[config.mk]
export PLATFORM = ihp-sg13g2
export DESIGN_NAME = regfile_sequencer
export DESIGN_NICKNAME = d
export VERILOG_FILES = /design/src/rtl/regfile_sequencer_pkg.sv /design/src/rtl/instr_decoder.sv /design/src/rtl/regfile_sequencer.sv
export SDC_FILE = /design/constraint.sdc
export NUM_CORES = 1
export LEC_CHECK = 0
export ABC_AREA = 1
export BUFFER_PORTS_ARGS = -buffer_cell sg13g2_buf_4
export CORE_MARGIN = 20
export CORE_UTILIZATION = 25
export CTS_BUF_LIST = sg13g2_buf_8
export CTS_CLUSTER_DIAMETER = 150
export DETAILED_ROUTE_END_ITERATION = 8
export PLACE_DENSITY = 0.45
export SLEW_MARGIN = 20
export SYNTH_ARGS = -nofsm -noshare
export SYNTH_HDL_FRONTEND = slang
export SYNTH_SLANG_ARGS = --single-unit
[constraint.sdc]
create_clock -name clk -period 3.1 [get_ports clk]
set_input_delay 0.465 -clock clk [delete_from_list [all_inputs] [get_ports clk]]
set_output_delay 0.465 -clock clk [all_outputs]
set_load 0.02 [all_outputs]
[src/rtl/regfile_sequencer_pkg.sv]
// Shared types for the 8-bit core sequencer: FSM states, opcodes,
// instruction field positions and the label register count.
package core_pkg;

    typedef enum logic [2:0] {
        S_IDLE   = 3'd0,
        S_FETCH  = 3'd1,
        S_DECODE = 3'd2,
        S_EXEC   = 3'd3,
        S_MEM    = 3'd4,
        S_WB     = 3'd5,
        S_HALT   = 3'd6
    } state_t;

    typedef enum logic [2:0] {
        OP_ALU   = 3'b000,
        OP_LOAD  = 3'b001,
        OP_STORE = 3'b010,
        OP_LSET  = 3'b011,
        OP_BR    = 3'b100,
        OP_HALT  = 3'b101
    } opcode_t;

    localparam int OP_HI = 8;
    localparam int OP_LO = 6;
    localparam int RA_HI = 5;
    localparam int RA_LO = 3;
    localparam int RB_HI = 2;
    localparam int RB_LO = 0;

    localparam int NUM_LABELS = 6;

endpackage

[src/rtl/instr_decoder.sv]
// Combinational instruction decoder: ir -> register selects, label select,
// instruction class and illegal flag. Ports: ir in; rs1/rs2/rd/label_rs/cls/illegal out.
module instr_decoder
    import core_pkg::*;
#(
    parameter int IW = 9
) (
    input  logic [IW-1:0] ir,
    output logic [2:0]    rs1,
    output logic [2:0]    rs2,
    output logic [2:0]    rd,
    output logic [3:0]    label_rs,
    output opcode_t       cls,
    output logic          illegal
);

    logic [2:0] op;
    logic [2:0] ra;
    logic [2:0] rb;

    assign op       = ir[OP_HI:OP_LO];
    assign ra       = ir[RA_HI:RA_LO];
    assign rb       = ir[RB_HI:RB_LO];
    assign label_rs = {1'b0, ra};

    always_comb begin
        rs1     = '0;
        rs2     = '0;
        rd      = '0;
        cls     = OP_ALU;
        illegal = 1'b0;
        case (op)
            OP_ALU: begin
                rs1 = ra;
                rs2 = rb;
                rd  = ra;
            end
            OP_LOAD: begin
                cls = OP_LOAD;
                rs1 = rb;
                rd  = ra;
            end
            OP_STORE: begin
                cls = OP_STORE;
                rs1 = ra;
                rs2 = rb;
            end
            OP_LSET: begin
                cls     = OP_LSET;
                rs1     = rb;
                rd      = ra;
                // only labels 0..NUM_LABELS-1 exist
                illegal = int'(ra) >= NUM_LABELS;
            end
            OP_BR:   cls = OP_BR;
            OP_HALT: cls = OP_HALT;
            default: illegal = 1'b1;
        endcase
    end

endmodule

[src/rtl/regfile_sequencer.sv]
// Multi-cycle control FSM: fetches, decodes and sequences register file,
// ALU and data memory; owns the PC.
// Ports: start; imem req/addr/ack/rdata; dmem req/we/ack; rs1/rs2/rd/label_rs;
// reg_write/label_read/label_write/wb_sel; regB_i/cond_i; pc/halted/illegal.
module regfile_sequencer
    import core_pkg::*;
#(
    parameter int PC_W = 8,
    parameter int IW   = 9
) (
    input  logic            clk,
    input  logic            rst_n,
    input  logic            start,
    output logic            imem_req,
    output logic [PC_W-1:0] imem_addr,
    input  logic            imem_ack,
    input  logic [IW-1:0]   imem_rdata,
    output logic            dmem_req,
    output logic            dmem_we,
    input  logic            dmem_ack,
    output logic [2:0]      rs1,
    output logic [2:0]      rs2,
    output logic [2:0]      rd,
    output logic [3:0]      label_rs,
    output logic            reg_write,
    output logic            label_read,
    output logic            label_write,
    output logic            wb_sel,
    input  logic [7:0]      regB_i,
    input  logic            cond_i,
    output logic [PC_W-1:0] pc,
    output logic            halted,
    output logic            illegal
);

    state_t          state;
    state_t          state_d;
    logic [IW-1:0]   ir;
    logic [IW-1:0]   ir_d;
    logic [PC_W-1:0] pc_d;
    logic            fetch_done;

    logic [2:0]      dec_rs1;
    logic [2:0]      dec_rs2;
    logic [2:0]      dec_rd;
    logic [3:0]      dec_lrs;
    opcode_t         dec_cls;
    logic            dec_illegal;

    logic            imem_req_d;
    logic            dmem_req_d;
    logic            dmem_we_d;
    logic            reg_write_d;
    logic            label_write_d;
    logic            label_read_d;
    logic            halted_d;
    logic            illegal_d;

    assign fetch_done = (state == S_FETCH) && imem_ack;
    assign imem_addr  = pc;

    // Decode the instruction being latched so selects and strobes can be
    // registered on the same edge that captures it.
    assign ir_d = fetch_done ? imem_rdata : ir;

    instr_decoder #(.IW(IW)) u_dec (
        .ir       (ir_d),
        .rs1      (dec_rs1),
        .rs2      (dec_rs2),
        .rd       (dec_rd),
        .label_rs (dec_lrs),
        .cls      (dec_cls),
        .illegal  (dec_illegal)
    );

    always_comb begin
        state_d = state;
        pc_d    = pc;
        case (state)
            S_IDLE, S_HALT: begin
                if (start) state_d = S_FETCH;
            end
            S_FETCH: begin
                if (imem_ack) begin
                    state_d = S_DECODE;
                    pc_d    = pc + PC_W'(1);
                end
            end
            S_DECODE: begin
                if (dec_illegal)             state_d = S_FETCH;
                else if (dec_cls == OP_HALT) state_d = S_HALT;
                else                         state_d = S_EXEC;
            end
            S_EXEC: begin
                case (dec_cls)
                    OP_LOAD, OP_STORE: state_d = S_MEM;
                    OP_BR: begin
                        state_d = S_FETCH;
                        if (cond_i) pc_d = PC_W'(regB_i);
                    end
                    default: state_d = S_WB;
                endcase
            end
            S_MEM: begin
                if (dmem_ack) begin
                    state_d = (dec_cls == OP_STORE) ? S_FETCH : S_WB;
                end
            end
            S_WB:    state_d = S_FETCH;
            default: state_d = S_IDLE;
        endcase

        // Outputs are registered images of the state being entered.
        imem_req_d    = state_d == S_FETCH;
        dmem_req_d    = state_d == S_MEM;
        dmem_we_d     = (state_d == S_MEM) && (dec_cls == OP_STORE);
        reg_write_d   = (state_d == S_WB) && (dec_cls != OP_LSET);
        label_write_d = (state_d == S_WB) && (dec_cls == OP_LSET);
        label_read_d  = ((state_d == S_DECODE) || (state_d == S_EXEC))
                        && (dec_cls == OP_BR) && !dec_illegal;
        halted_d      = state_d == S_HALT;
        illegal_d     = (state_d == S_DECODE) && dec_illegal;
    end

    always_ff @(posedge clk or negedge rst_n) begin
        if (!rst_n) begin
            state       <= S_IDLE;
            pc          <= '0;
            ir          <= '0;
            imem_req    <= 1'b0;
            dmem_req    <= 1'b0;
            dmem_we     <= 1'b0;
            reg_write   <= 1'b0;
            label_write <= 1'b0;
            label_read  <= 1'b0;
            halted      <= 1'b0;
            illegal     <= 1'b0;
            wb_sel      <= 1'b0;
            rs1         <= '0;
            rs2         <= '0;
            rd          <= '0;
            label_rs    <= '0;
        end else begin
            state       <= state_d;
            pc          <= pc_d;
            ir          <= ir_d;
            imem_req    <= imem_req_d;
            dmem_req    <= dmem_req_d;
            dmem_we     <= dmem_we_d;
            reg_write   <= reg_write_d;
            label_write <= label_write_d;
            label_read  <= label_read_d;
            halted      <= halted_d;
            illegal     <= illegal_d;
            // selects hold their decode values for the whole instruction
            if (fetch_done) begin
                rs1      <= dec_rs1;
                rs2      <= dec_rs2;
                rd       <= dec_rd;
                label_rs <= dec_lrs;
                wb_sel   <= dec_cls == OP_LOAD;
            end
        end
    end

endmodule

Word level (Yosys, flattened, before mapping)
Cells that the tools add are included.
{"block": "word_totals", "register_bits": 41, "latch_bits": 0, "ram_bits": 0, "romBits": 0, "inputBits": 23, "out_inout_bits": 38, "wordCells": 81, "memories": 0}
{"block": "classes", "n_addsub": 1, "mul": 0, "div": 0, "magnitude_cmp": 1, "eq_ne": 26, "shift": 0, "n_mux": 18, "bitwise_logic": 0, "reduce_logical": 19}
{"operator": "$eq 3x3->1 const B", "count": 10}
{"operator": "$eq 3x2->1 const B", "count": 8}
{"operator": "$mux 3", "count": 8}
{"operator": "$mux 8", "count": 3}
{"operator": "$pmux 3 s6", "count": 1}
{"operator": "$pmux 8 s2", "count": 1}
{"operator": "$pmux 3 s5", "count": 1}
{"operator": "$eq 3x1->1 const B", "count": 4}
{"operator": "$pmux 3 s2", "count": 2}
{"operator": "$mux 9", "count": 1}
{"operator": "$add 8x1->8 const B", "count": 1}
{"operator": "$reduce_or 2->1", "count": 4}
{"operator": "$logic_and 1x1->1", "count": 7}
{"operator": "$logic_not 3->1", "count": 2}
{"operator": "$ne 2x2->1 const B", "count": 3}
{"operator": "$reduce_or 5->1", "count": 1}
{"operator": "$reduce_and 4->1", "count": 1}
{"operator": "$ge 3x3->1 const B", "count": 1}
{"operator": "$ne 3x2->1 const B", "count": 1}
{"operator": "$reduce_or 3->1", "count": 1}
{"operator": "$pmux 1 s2", "count": 1}
{"operator": "$reduce_bool 2->1", "count": 1}
{"operator": "$logic_not 1->1", "count": 1}
{"operator": "$logic_or 1x1->1", "count": 1}

Logic depth before layout (Yosys ltp)
Gate-level depths: netlist (run 1).
{"block": "depth", "depth_word": 13, "mapped_depth": 13, "mapped_depth_nobuf": 13}

Modules after synthesis
A second synthesis (run 1) with hierarchy kept.
{"block": "hier_totals", "cells_unflattened": 238, "hier_area_um2": 3866.4}
{"mod": "regfile_sequencer", "n_inst": 1, "cells_per_inst": 200, "area_each_um2": 3570.7, "seq_area_each_um2": 2057.5}
{"mod": "instr_decoder", "n_inst": 1, "cells_per_inst": 38, "area_each_um2": 295.7, "seq_area_each_um2": 0.0}

Worst setup path before layout (run 1)
Ideal clock, no wire load.
{"block": "synth_timing", "path_kind": "input to register", "start": "input imem_ack", "end": "register label_read", "setup_time_ns": 0.120, "t_arrival_ns": 1.275, "required_ns": 2.980, "slack_ns": 1.705, "cell_stages": 11, "path_buffers": 1, "path_cell_list": "nand3_1 > buf_4 > nand2_2 > nand2_2 > nor2_1 > nor2_1 > nand2_1 > nand2_1 > nand2_1 > nand2b_1 > nor2_1"}
{"block": "synth_via", "word_cells_on_any_way": 30, "cone_classes": "order compare: 1; eq/ne: 11; mux: 10; reduce/logical: 8"}
{"item": "from (decl)", "line_no": "regfile_sequencer.sv:16", "text": "input logic imem_ack,"}
{"item": "$logic_and 1x1->1 (*)", "line_no": "regfile_sequencer.sv:59", "text": "assign fetch_done = (state == S_FETCH) && imem_ack;"}
{"item": "$mux 9 (*)", "line_no": "regfile_sequencer.sv:64", "text": "assign ir_d = fetch_done ? imem_rdata : ir;"}
{"item": "via ir_d[8]", "line_no": "regfile_sequencer.sv:39", "text": "logic [IW-1:0] ir_d;"}
{"item": "$eq 3x1->1, or another cell as far along", "line_no": "instr_decoder.sv:32", "text": "case (op)"}
{"item": "$reduce_or 5->1 (no line)"}
{"item": "$pmux 1 s2 (*)", "line_no": "instr_decoder.sv:32"}
{"item": "$mux 3 (*)", "line_no": "regfile_sequencer.sv:90", "text": "if (dec_illegal) state_d = S_FETCH;"}
{"item": "$pmux 3 s6 (*)", "line_no": "regfile_sequencer.sv:79", "text": "case (state)"}
{"item": "via state_d[1]", "line_no": "regfile_sequencer.sv:37", "text": "state_t state_d;"}
{"item": "$eq 3x2->1", "line_no": "regfile_sequencer.sv:119", "text": "label_read_d = ((state_d == S_DECODE) || (state_d == S_EXEC))"}
{"item": "$logic_or 1x1->1 (*)", "line_no": "regfile_sequencer.sv:119"}
{"item": "$logic_and 1x1->1 (*) (2 in series)", "line_no": "regfile_sequencer.sv:120", "text": "&& (dec_cls == OP_BR) && !dec_illegal;"}
{"item": "via label_read_d", "line_no": "regfile_sequencer.sv:55", "text": "logic label_read_d;"}
{"item": "to (signal assigned)", "line_no": "regfile_sequencer.sv:152", "text": "label_read <= label_read_d;"}
{"item": "to (decl)", "line_no": "regfile_sequencer.sv:26", "text": "output logic label_read,"}
The timed path passes the listed nets; every way through them passes the cells marked *.
A chain may end at the register's enable or synchronous reset.

Worst setup path after layout (run 1)
{"block": "layout_timing", "start": "input imem_ack", "end": "register pc[2] (netlist: imem_addr[2])"}
{"block": "layout_via", "elab_chain_cells": 7, "word_cells_on_any_way": 12, "cone_classes": "eq/ne: 8; mux: 2; reduce/logical: 2"}
{"item": "$logic_and 1x1->1", "line_no": "regfile_sequencer.sv:59"}
{"item": "$mux 9", "line_no": "regfile_sequencer.sv:64"}
{"item": "$eq 3x3->1, or another cell as far along", "line_no": "instr_decoder.sv:32"}
{"item": "$pmux 3 s5", "line_no": "instr_decoder.sv:32"}
{"item": "$eq 3x3->1", "line_no": "regfile_sequencer.sv:95", "text": "case (dec_cls)"}
{"item": "$ne 2x2->1 (no line)"}
{"item": "$reduce_and 4->1 (no line) (*)"}
{"item": "to (signal assigned)", "line_no": "regfile_sequencer.sv:145", "text": "pc <= pc_d;"}
{"item": "to (decl)", "line_no": "regfile_sequencer.sv:31", "text": "output logic [PC_W-1:0] pc,"}
Mark *: on every way between the ends. The rest lies on a longest branch, timed or not.

==> results of run 1 <==
Yosys cell counts:
master,instances
sg13g2_a22oi_1,6
sg13g2_a21oi_1,14
sg13g2_a21o_1,5
sg13g2_nor3_1,4
sg13g2_nor2b_1,5
sg13g2_buf_2,1
sg13g2_inv_1,34
sg13g2_nand2_1,35
sg13g2_o21ai_1,15
sg13g2_nor4_1,1
sg13g2_buf_1,12
sg13g2_nand4_1,1
sg13g2_nand2b_1,5
sg13g2_or2_1,1
sg13g2_nand2_2,5
sg13g2_buf_4,1
sg13g2_mux2_1,2
sg13g2_nand3_1,14
sg13g2_nor2_2,2
sg13g2_dfrbpq_1,40
sg13g2_inv_4,1
sg13g2_tielo,1
sg13g2_nor2_1,28
sg13g2_nor3_2,1
per-stage QoR:
stage / power, mW / utilization / cell area [sq um] / worst slack (ps) / hold WS [ps]
CTS: 2.22 / 0.340 / 4570 / 1300 / 303
finish: 2.19 / 0.340 / 4570 / 1330 / 301
detailed placement: 1.87 / 0.324 / 4360 / 1120 / 294
global placement: 1.88 / 0.324 / 4360 / 1150 / 292
floorplan: 1.53 / - / 3540 / 1710 / 275
global route: 2.33 / 0.340 / 4570 / 1110 / 329
final timing paths:
kind	end	slack (ps)	cells past startpoint
setup / recovery	imem_addr[2]	1330	10
hold / removal	rs2[1]	300	2
setup reg to reg	imem_addr[2]	1370	11
hold reg to reg	rs2[1]	300	2
max in group asynchronous	ir[4]	1870	4
min in group asynchronous	imem_addr[0]	470	1
report_power, final:
| part | switching [mW] | internal [mW] |
|---|---|---|
| registers | 0.0863 | 0.984 |
| logic | 0.436 | 0.338 |
| clock network | 0.131 | 0.213 |
| total | 0.654 | 1.53 |
critical path, stage by stage:
cell and delay [ps]:
sg13g2_buf_4 80, sg13g2_nand3_1 260, sg13g2_buf_1 220, sg13g2_inv_1 200, sg13g2_a21o_1 120, sg13g2_nand2_1 110, sg13g2_buf_1 170, sg13g2_nor2_1 90
sg13g2_nor2_1 40, sg13g2_a21oi_1 60
registers in the layout (all words and copies together), names as in the netlist, 3 cells and up:
signal,cells
imem_addr,8
ir,8
label_rs,3
rd,3
rs1,3
rs2,3
state,3
routing by layer:
metal	up-vias	share of wire
Metal1	904	-
Metal2	709	0.54
Metal3	6	0.46
Metal4	0	0.0020
Metal5	-	0
area by class of cell:
cell class / count / area (sq um) / area share
Clock buffer: 9 / 212 / 0.0464
Inverter: 35 / 196 / 0.0428
Multi-Input combinational cell: 144 / 1260 / 0.276
Sequential cell: 40 / 1960 / 0.428
Tie cell: 1 / 7.26 / 0.00159
Timing Repair Buffer: 70 / 936 / 0.205
logic make-up (layout without fill, tap and decap cells):
group,Yosys count,in the layout
compound gates,40,40
buf+inv,49,114
flops,40,40
mux,2,2
other cells,1,1
simple gates,102,102
==> key figures, run 1 <==
Detailed routing
  • Vias: 1619
  • Total length of routed Metal3 wires: 3420 um
  • Sum of routed wire segments on Metal2: 4090 um
  • Remaining routing DRC violations: 0
  • Wirelength per Cell: 25.2 um
  • Post-DR vias/cell: 5.41
  • Remaining number of nets flagged by the antenna check after routing: 0
  • Wire length after detailed routing: 7530 um
  • Number of DRC markers after the initial detailed-route iteration: 47
  • First-pass detailed-route iteration total: 4
  • DR WL Metal4: 15 um

Global routing
  • Maximum number of pins on one net before global-route repair: 9
  • Global routing usage summed across all routing layers: 0.0424
  • Number of antenna violations at the first check in global routing: 0
  • Layer carrying the most global-route usage: Metal2
  • GR Metal2 Demand/Resource: 0.107
  • Number of global-route vias before repair: 1794
  • Metal3 track demand over resource: 0.0672
  • Global-route wire length before repair: 11700 um
  • Global-route track usage on Metal4: 0
  • Overflow left after global routing: 0

Worst hold path
  • Hold path startpoint: rs2[1]
  • Class of the tightest hold or removal check: reg2reg

Yosys
  • Post-synth cell types: 24
  • Yosys warnings: 1
  • Register bit count reported by yosys: 40
  • Compound-Gate Fraction of Synth Area: 0.111
  • Sequential fraction of the synthesis area: 0.554
  • Combinational family with the most area after synthesis: simple AND/OR/NAND/NOR gates
  • Multiplexer area fraction after synthesis: 0.0103
  • Post-synthesis instance area: 3540 sq um
  • Simple-Gate Fraction of Synth Area: 0.236
  • Net count of the mapped netlist: between 200 and 300
  • Share of the synthesized area in the top cell type: 0.554
  • Largest area contributor in the synthesized netlist: sg13g2_dfrbpq_1
  • Post-Syn Instances: between 200 and 250
  • Share of the synthesized netlist area taken by xor and xnor gates: 0
  • Synthesized area divided by synthesized cell count: between 15 and 20 sq um
  • Cells taking the most area after synthesis: sg13g2_dfrbpq_1 55%, sg13g2_nand2_1 7.2%, sg13g2_nor2_1 5.7%

STA
  • Headroom to the max-slew limit: 0.884
  • Final Hold Vio Count: 0
  • Achievable frequency: 0.566 GHz
  • Max Slew Vio Count: 0
  • Final period utilization: 0.570
  • RSZ-0062 raised after global routing: no
  • Slew at the pin with the worst max-slew slack: 290 ps
  • Setup TNS: 0 ps
  • Number of endpoints failing setup at the final stage: 0
  • Final clock skew: 2.53 ps
  • Pins over their fanout limit: 0
  • Min cycle time layout: 1770 ps

Clock tree
  • Number of hold-repair buffers added at the cts stage: 0
  • Number of levels in the clock H-tree: 3
  • Post-CTS Setup Bufs: 0
  • Clock edge transition at the registers on the reported setup and hold paths: 30 ps
  • Bufs on Longest Clock Path: 2
  • Number of gates given a new drive strength after cts: 0
  • Root buffer cell: sg13g2_buf_8
  • TritonCTS clock tree: built
  • Total clock buffers created by CTS: 9
  • Clock insertion delay at the later pin of the skew report: roughly 170 ps
  • Sinks on Clock Net: 40

Power
  • Leakage component of the power: between 500 and 600 nW
  • Largest voltage drop on the vdd net: 0.00489 V
  • Power per standard cell area: 479 nW/um^2

Floorplan
  • Die Footprint: around 25000 sq um
  • Starting Density: 0.263
  • # Taps: 0
  • Die span in x: 159 um
  • Core Footprint: ~13000 sq um
  • Height of the die: around 160 um
  • I/O pin cnt: 61
  • Cell Rows: 30

Critical path
  • Largest fanout on the critical path: 8
  • Reg-to-reg critical path startpoint: state[0]
  • CP Launch Type: input pin
  • CP Data Arrival Time: 1820 ps
  • Type of the setup path with the least slack: in2reg
  • Required time worst endpoint: between 3000 and 4000 ps
  • Kind of end point of the critical path: flop
  • Worst setup path start: imem_ack

Final layout
  • Share of final-layout standard cells stronger than drive strength 1: 0.258
  • Final antenna diode count: 0
  • Area growth syn-to-layout: 29.3%
  • Final Net Count: 324
  • Most common cell after layout, fill and taps aside: sg13g2_buf_4
  • Top library cells by usage in the layout, fill and taps aside: 59 x sg13g2_buf_4, 40 x sg13g2_dfrbpq_1, 35 x sg13g2_nand2_1, 34 x sg13g2_inv_1, 28 x sg13g2_nor2_1
  • Fill cell count: 913
  • Final std cells w/o fill: 299

Status
  • Status: complete, no violations

Placement
  • # placed instances: 290
  • Final GP Congestion: 0.496
  • Port Buffer Count: roughly 60
  • Post-detail-place hpwl: 6170 um

Flow run
  • MaxCap Viol Count: 0
No activity file was read; power rests on OpenSTA's default activity.
==> inputs of run 2 (changes only) <==
- PLACE_DENSITY: 0.45 -> 0.47
- clock period: 3.1 -> 1.43 ns (I/O delays scaled with it)
==> key figures, run 2 (same netlist as run 1, synthesis figures left out) <==
Final layout
  • Final Net Count: 361
  • Final antenna diode count: 0
  • Share of final-layout standard cells stronger than drive strength 1: 0.313
  • Share of the core filled with cells in the final layout: 0.369
  • Most common cell after layout, fill and taps aside: sg13g2_buf_4
  • Top library cells by usage in the layout, fill and taps aside: 64 x sg13g2_buf_4, 39 x sg13g2_dfrbpq_1, 38 x sg13g2_buf_1, 32 x sg13g2_inv_1, 27 x sg13g2_nand2_1
  • Area growth syn-to-layout: 40.1%

Global routing
  • Global routing usage summed across all routing layers: 0.0451
  • Number of global-route vias before repair: ~2000
  • Maximum number of pins on one net before global-route repair: 9
  • Global-route wire length before repair: 12700 um
  • Number of antenna violations at the first check in global routing: 0
  • Overflow left after global routing: 0

Detailed routing
  • Remaining number of nets flagged by the antenna check after routing: 0
  • Number of DRC markers after the initial detailed-route iteration: 91
  • Remaining routing DRC violations: 0
  • Post-DR vias/cell: 5.28
  • First-pass detailed-route iteration total: 4
  • Wire length after detailed routing: between 7000 and 8000 um
  • Wirelength per Cell: between 20 and 25 um
  • Vias: 1775

Clock tree
  • Clock insertion delay at the later pin of the skew report: 170 ps
  • TritonCTS clock tree: built
  • Root buffer cell: sg13g2_buf_8
  • Number of hold-repair buffers added at the cts stage: 0
  • Total clock buffers created by CTS: 9
  • Clock edge transition at the registers on the reported setup and hold paths: ~30 ps
  • Sinks on Clock Net: 40
  • Bufs on Longest Clock Path: 2
  • Number of levels in the clock H-tree: 3

Floorplan
  • Height of the die: 159 um
  • # Taps: 0
  • Die Footprint: 25300 sq um
  • Die span in x: ~160 um
  • Cell Rows: 30
  • I/O pin cnt: 61
  • Core Footprint: 13400 sq um
  • Starting Density: 0.263

STA
  • Hold slack final: 214 ps
  • Number of endpoints failing setup at the final stage: 0
  • Achievable frequency: around 0.75 GHz
  • Final period utilization: 0.928
  • Max Slew Vio Count: 0
  • Headroom to the max-slew limit: 0.907
  • Final Hold Vio Count: 0
  • Final clock skew: 3.89 ps
  • Post-route worst setup slack: 103 ps
  • RSZ-0062 raised after global routing: yes
  • Min cycle time layout: 1330 ps
  • Pins over their fanout limit: 0
  • Slew at the pin with the worst max-slew slack: ~230 ps

Power
  • Largest voltage drop on the vdd net: 0.0159 V
  • Total chip power: just over 5 mW
  • Power share of the sequential group: 0.458
  • Leakage component of the power: 552 nW
  • Part of the power in combinational logic: 0.395
  • Sw Ratio: 0.303
  • Internal power component: 3.52 mW
  • Clock network fraction of total power: 0.147
  • Net Sw Power: 1.53 mW
  • Power per standard cell area: between 1000 and 1500 nW/um^2

Critical path
  • Required time worst endpoint: 1490 ps
  • Type of the setup path with the least slack: reg2reg
  • Kind of end point of the critical path: flop
  • Largest fanout on the critical path: 5
  • CP Data Arrival Time: 1380 ps
  • CP Launch Type: flop

Status
  • Status: complete, no violations

Placement
  • Final GP Congestion: 0.493
  • Pre-CTS setup slack: -17.8 ps
  • Port Buffer Count: 59
  • Post-detail-place hpwl: 6480 um

Flow run
  • MaxCap Viol Count: 0

Worst hold path
  • Class of the tightest hold or removal check: in2reg
run 2: stage by stage:
stage	TNS, ps	cell area [sq um]	instances
global placement	-10.3	4590	317
detailed placement	-28.6	4590	317
CTS	0	4800	326
global route	-195	4960	336
floorplan	0	3540	234
finish	0	4960	336
run 2: critical path, stage by stage, from the launching register on:
cell and delay (ps):
sg13g2_dfrbpq_2 200, sg13g2_inv_4 30, sg13g2_nor3_2 170, sg13g2_nand3_1 150, sg13g2_nand2_2 100, sg13g2_nand3_1 110
sg13g2_buf_4 110, sg13g2_nand2_2 30, sg13g2_nand3_1 120, sg13g2_buf_1 110, sg13g2_inv_1 50, sg13g2_nor2_1 40
run 2: path summary, 6_finish.rpt:
path / start / to / slack (ps) / cells past startpoint
hold reg to reg: ir[5] / ir[5] / 300 / 2
setup / recovery: state[0] / dmem_req / 100 / 11
max in group asynchronous: rst_n / ir[3] / 760 / 3
setup reg to reg: state[0] / dmem_req / 100 / 11
min in group asynchronous: rst_n / label_read / 260 / 1
hold / removal: regB_i[6] / imem_addr[6] / 210 / 3
run 2: cell type report:
class                   instances  area (sq um)
inverters                      35           200
multi-input cells             144          1320
fillers                       914          8490
flip-flops and latches         40          1960
clock buffers                   9           212
repair buffers                107          1250
tie cells                       1          7.26
run 2: metal layers:
metal	wire length, um	vias up	global-route usage	part of all wire
Metal1	-	975	-	-
Metal2	4510	792	0.116	0.57
Metal3	3350	8	0.0695	0.42
Metal4	42	0	0	0.0053
Metal5	0	-	0	0
run 2: timing repair:
action | CTS | global route
setup buffers | 0 | 10
pin swaps | 0 | 11
endpoints found under the hold margin | 0 | 0
endpoints found under the setup margin | 2 | 24
gates resized for setup | 1 | 22
run 2: power by group through the flow:
stage / Combinational (mW) / Sequential, mW / Clock, mW
detailed placement: 1.89 / 2.33 / 0
CTS: 1.91 / 2.32 / 0.759
finish: 2.00 / 2.31 / 0.743
global placement: 1.90 / 2.34 / 0
global route: 2.22 / 2.35 / 0.808
floorplan: 0.864 / 2.45 / 0
==> inputs of run 3 (changes only) <==
- CORE_UTILIZATION: 25 -> 48
- PLACE_DENSITY: 0.47 -> 0.8
==> key figures, run 3 (same netlist as run 1, synthesis figures left out) <==
Critical path
  • CP Data Arrival Time: 1410 ps
  • Type of the setup path with the least slack: reg2reg
  • CP Launch Type: flop
  • Largest fanout on the critical path: 5
  • Depth of the most critical reg-to-reg path: 11
  • Required time worst endpoint: roughly 1500 ps
  • Kind of end point of the critical path: flop

STA
  • Pins over their fanout limit: 0
  • Min cycle time layout: roughly 1400 ps
  • Final Hold Vio Count: 0
  • Slew at the pin with the worst max-slew slack: between 200 and 300 ps
  • Number of endpoints failing setup at the final stage: 0
  • Setup TNS: 0 ps
  • Final period utilization: 0.948
  • Max Slew Vio Count: 0
  • Final clock skew: between 2 and 2.5 ps
  • Headroom to the max-slew limit: 0.888
  • Post-route worst setup slack: 74.0 ps
  • Achievable frequency: between 0.7 and 0.8 GHz

Floorplan
  • Starting Density: 0.521
  • Core Footprint: between 6000 and 7000 sq um
  • Height of the die: 126 um
  • Die Footprint: 15800 sq um
  • I/O pin cnt: 61
  • # Taps: 0
  • Cell Rows: 21
  • Die span in x: between 100 and 150 um

Detailed routing
  • Vias: 1763
  • Remaining routing DRC violations: 0
  • Wirelength per Cell: 21.9 um
  • Post-DR vias/cell: 5.39
  • Remaining number of nets flagged by the antenna check after routing: 0
  • Number of DRC markers after the initial detailed-route iteration: slightly below 90
  • First-pass detailed-route iteration total: 4
  • Wire length after detailed routing: 7150 um

Placement
  • Final GP Congestion: 0.505
  • Port Buffer Count: 59
  • Post-detail-place hpwl: 5770 um
  • # placed instances: 308
  • Pre-CTS setup slack: -1.56 ps

Clock tree
  • Number of hold-repair buffers added at the cts stage: 0
  • Number of levels in the clock H-tree: 3
  • TritonCTS clock tree: built
  • Sinks on Clock Net: 40
  • Bufs on Longest Clock Path: 2
  • Root buffer cell: sg13g2_buf_8
  • Clock edge transition at the registers on the reported setup and hold paths: 30 ps
  • Clock insertion delay at the later pin of the skew report: 170 ps
  • Total clock buffers created by CTS: 9

Global routing
  • Global-route wire length before repair: 11200 um
  • Number of antenna violations at the first check in global routing: 0
  • Number of global-route vias before repair: 1808
  • Maximum number of pins on one net before global-route repair: 9
  • Global routing usage summed across all routing layers: 0.0644
  • Overflow left after global routing: 0

Flow run
  • MaxCap Viol Count: 0

Power
  • Largest voltage drop on the vdd net: 0.0142 V
  • Power per standard cell area: 1030 nW/um^2
  • Leakage component of the power: ~160 nW
  • Total chip power: 5.01 mW

Status
  • Status: complete, no violations

Final layout
  • Final std cells w/o fill: around 330
  • Most common cell after layout, fill and taps aside: sg13g2_buf_4
  • Top library cells by usage in the layout, fill and taps aside: 60 x sg13g2_buf_4, 38 x sg13g2_dfrbpq_1, 33 x sg13g2_inv_1, 30 x sg13g2_nand2_1, 28 x sg13g2_buf_1
  • Area growth syn-to-layout: 37.4%
  • Share of final-layout standard cells stronger than drive strength 1: 0.306
  • Final antenna diode count: 0
  • Final Net Count: 352

Worst hold path
  • Class of the tightest hold or removal check: in2reg
  • Number of cells on the worst hold path: 3
==> run 3: changes by cell type in the layout (fill, tap and decap cells not counted), sizes merged <==
cell and change:
buf -9
==> run 3: final timing paths <==
| path | startpoint | end | slack, ps |
|---|---|---|---|
| setup reg to reg | state[0] | imem_req | 70 |
| setup / recovery | state[0] | imem_req | 70 |
| min in group asynchronous | rst_n | rs2[0] | 250 |
| max in group asynchronous | rst_n | rd[2] | 760 |
| hold reg to reg | rd[1] | rd[1] | 300 |
| hold / removal | imem_rdata[1] | rs2[1] | 220 |
==> run 3: timing repair <==
| item | 4_1_cts | 5_1_grt |
|---|---|---|
| setup buffers | 0 | 10 |
| pin swaps | 0 | 5 |
| cloned | 0 | 0 |
| setup endpoints to repair | 2 | 21 |
| gates resized for setup | 1 | 21 |
==> run 3: per-layer routing <==
layer	vias to the layer above	routed length (um)	share of wire	global-route usage
Metal2	759	4000	0.56	0.174
Metal3	46	2960	0.41	0.0937
Metal5	-	0	0	0
Metal4	0	192	0.027	0
Metal1	958	-	-	-
==> run 3: layout make-up <==
type / count / area, sq um
clock buffers: 9 / 212
tie cells: 1 / 7.26
fillers: 326 / 1930
repair buffers: 98 / 1180
flip-flops and latches: 40 / 1960
multi-input cells: 144 / 1300
inverters: 35 / 198
==> run 3: power by group <==
group          internal, mW  total [mW]  switching, mW
Sequential             2.14        2.32          0.181
Combinational         0.910        1.96           1.05
Clock                 0.461       0.732          0.271
==> run 3: metrics by stage <==
stage | instance area, sq um | hold WS (ps) | utilization
floorplan | 3540 | 275 | -
global placement | 4490 | 290 | 0.663
detailed placement | 4490 | 296 | 0.663
CTS | 4710 | 214 | 0.694
global route | 4860 | 225 | 0.716
finish | 4860 | 222 | 0.716
==> run 3: worst max-delay path, cell delays in order (launching register included) <==
cell             delay (ps)
sg13g2_dfrbpq_2         190
sg13g2_inv_4             30
sg13g2_nor3_2           170
sg13g2_nand3_1          140
sg13g2_nand2_2           60
sg13g2_buf_2             80
sg13g2_nand3_1          100
sg13g2_buf_2            110
sg13g2_nand2_2           30
sg13g2_nand3_1          130
sg13g2_nor2_2            90
sg13g2_nor2b_2          110
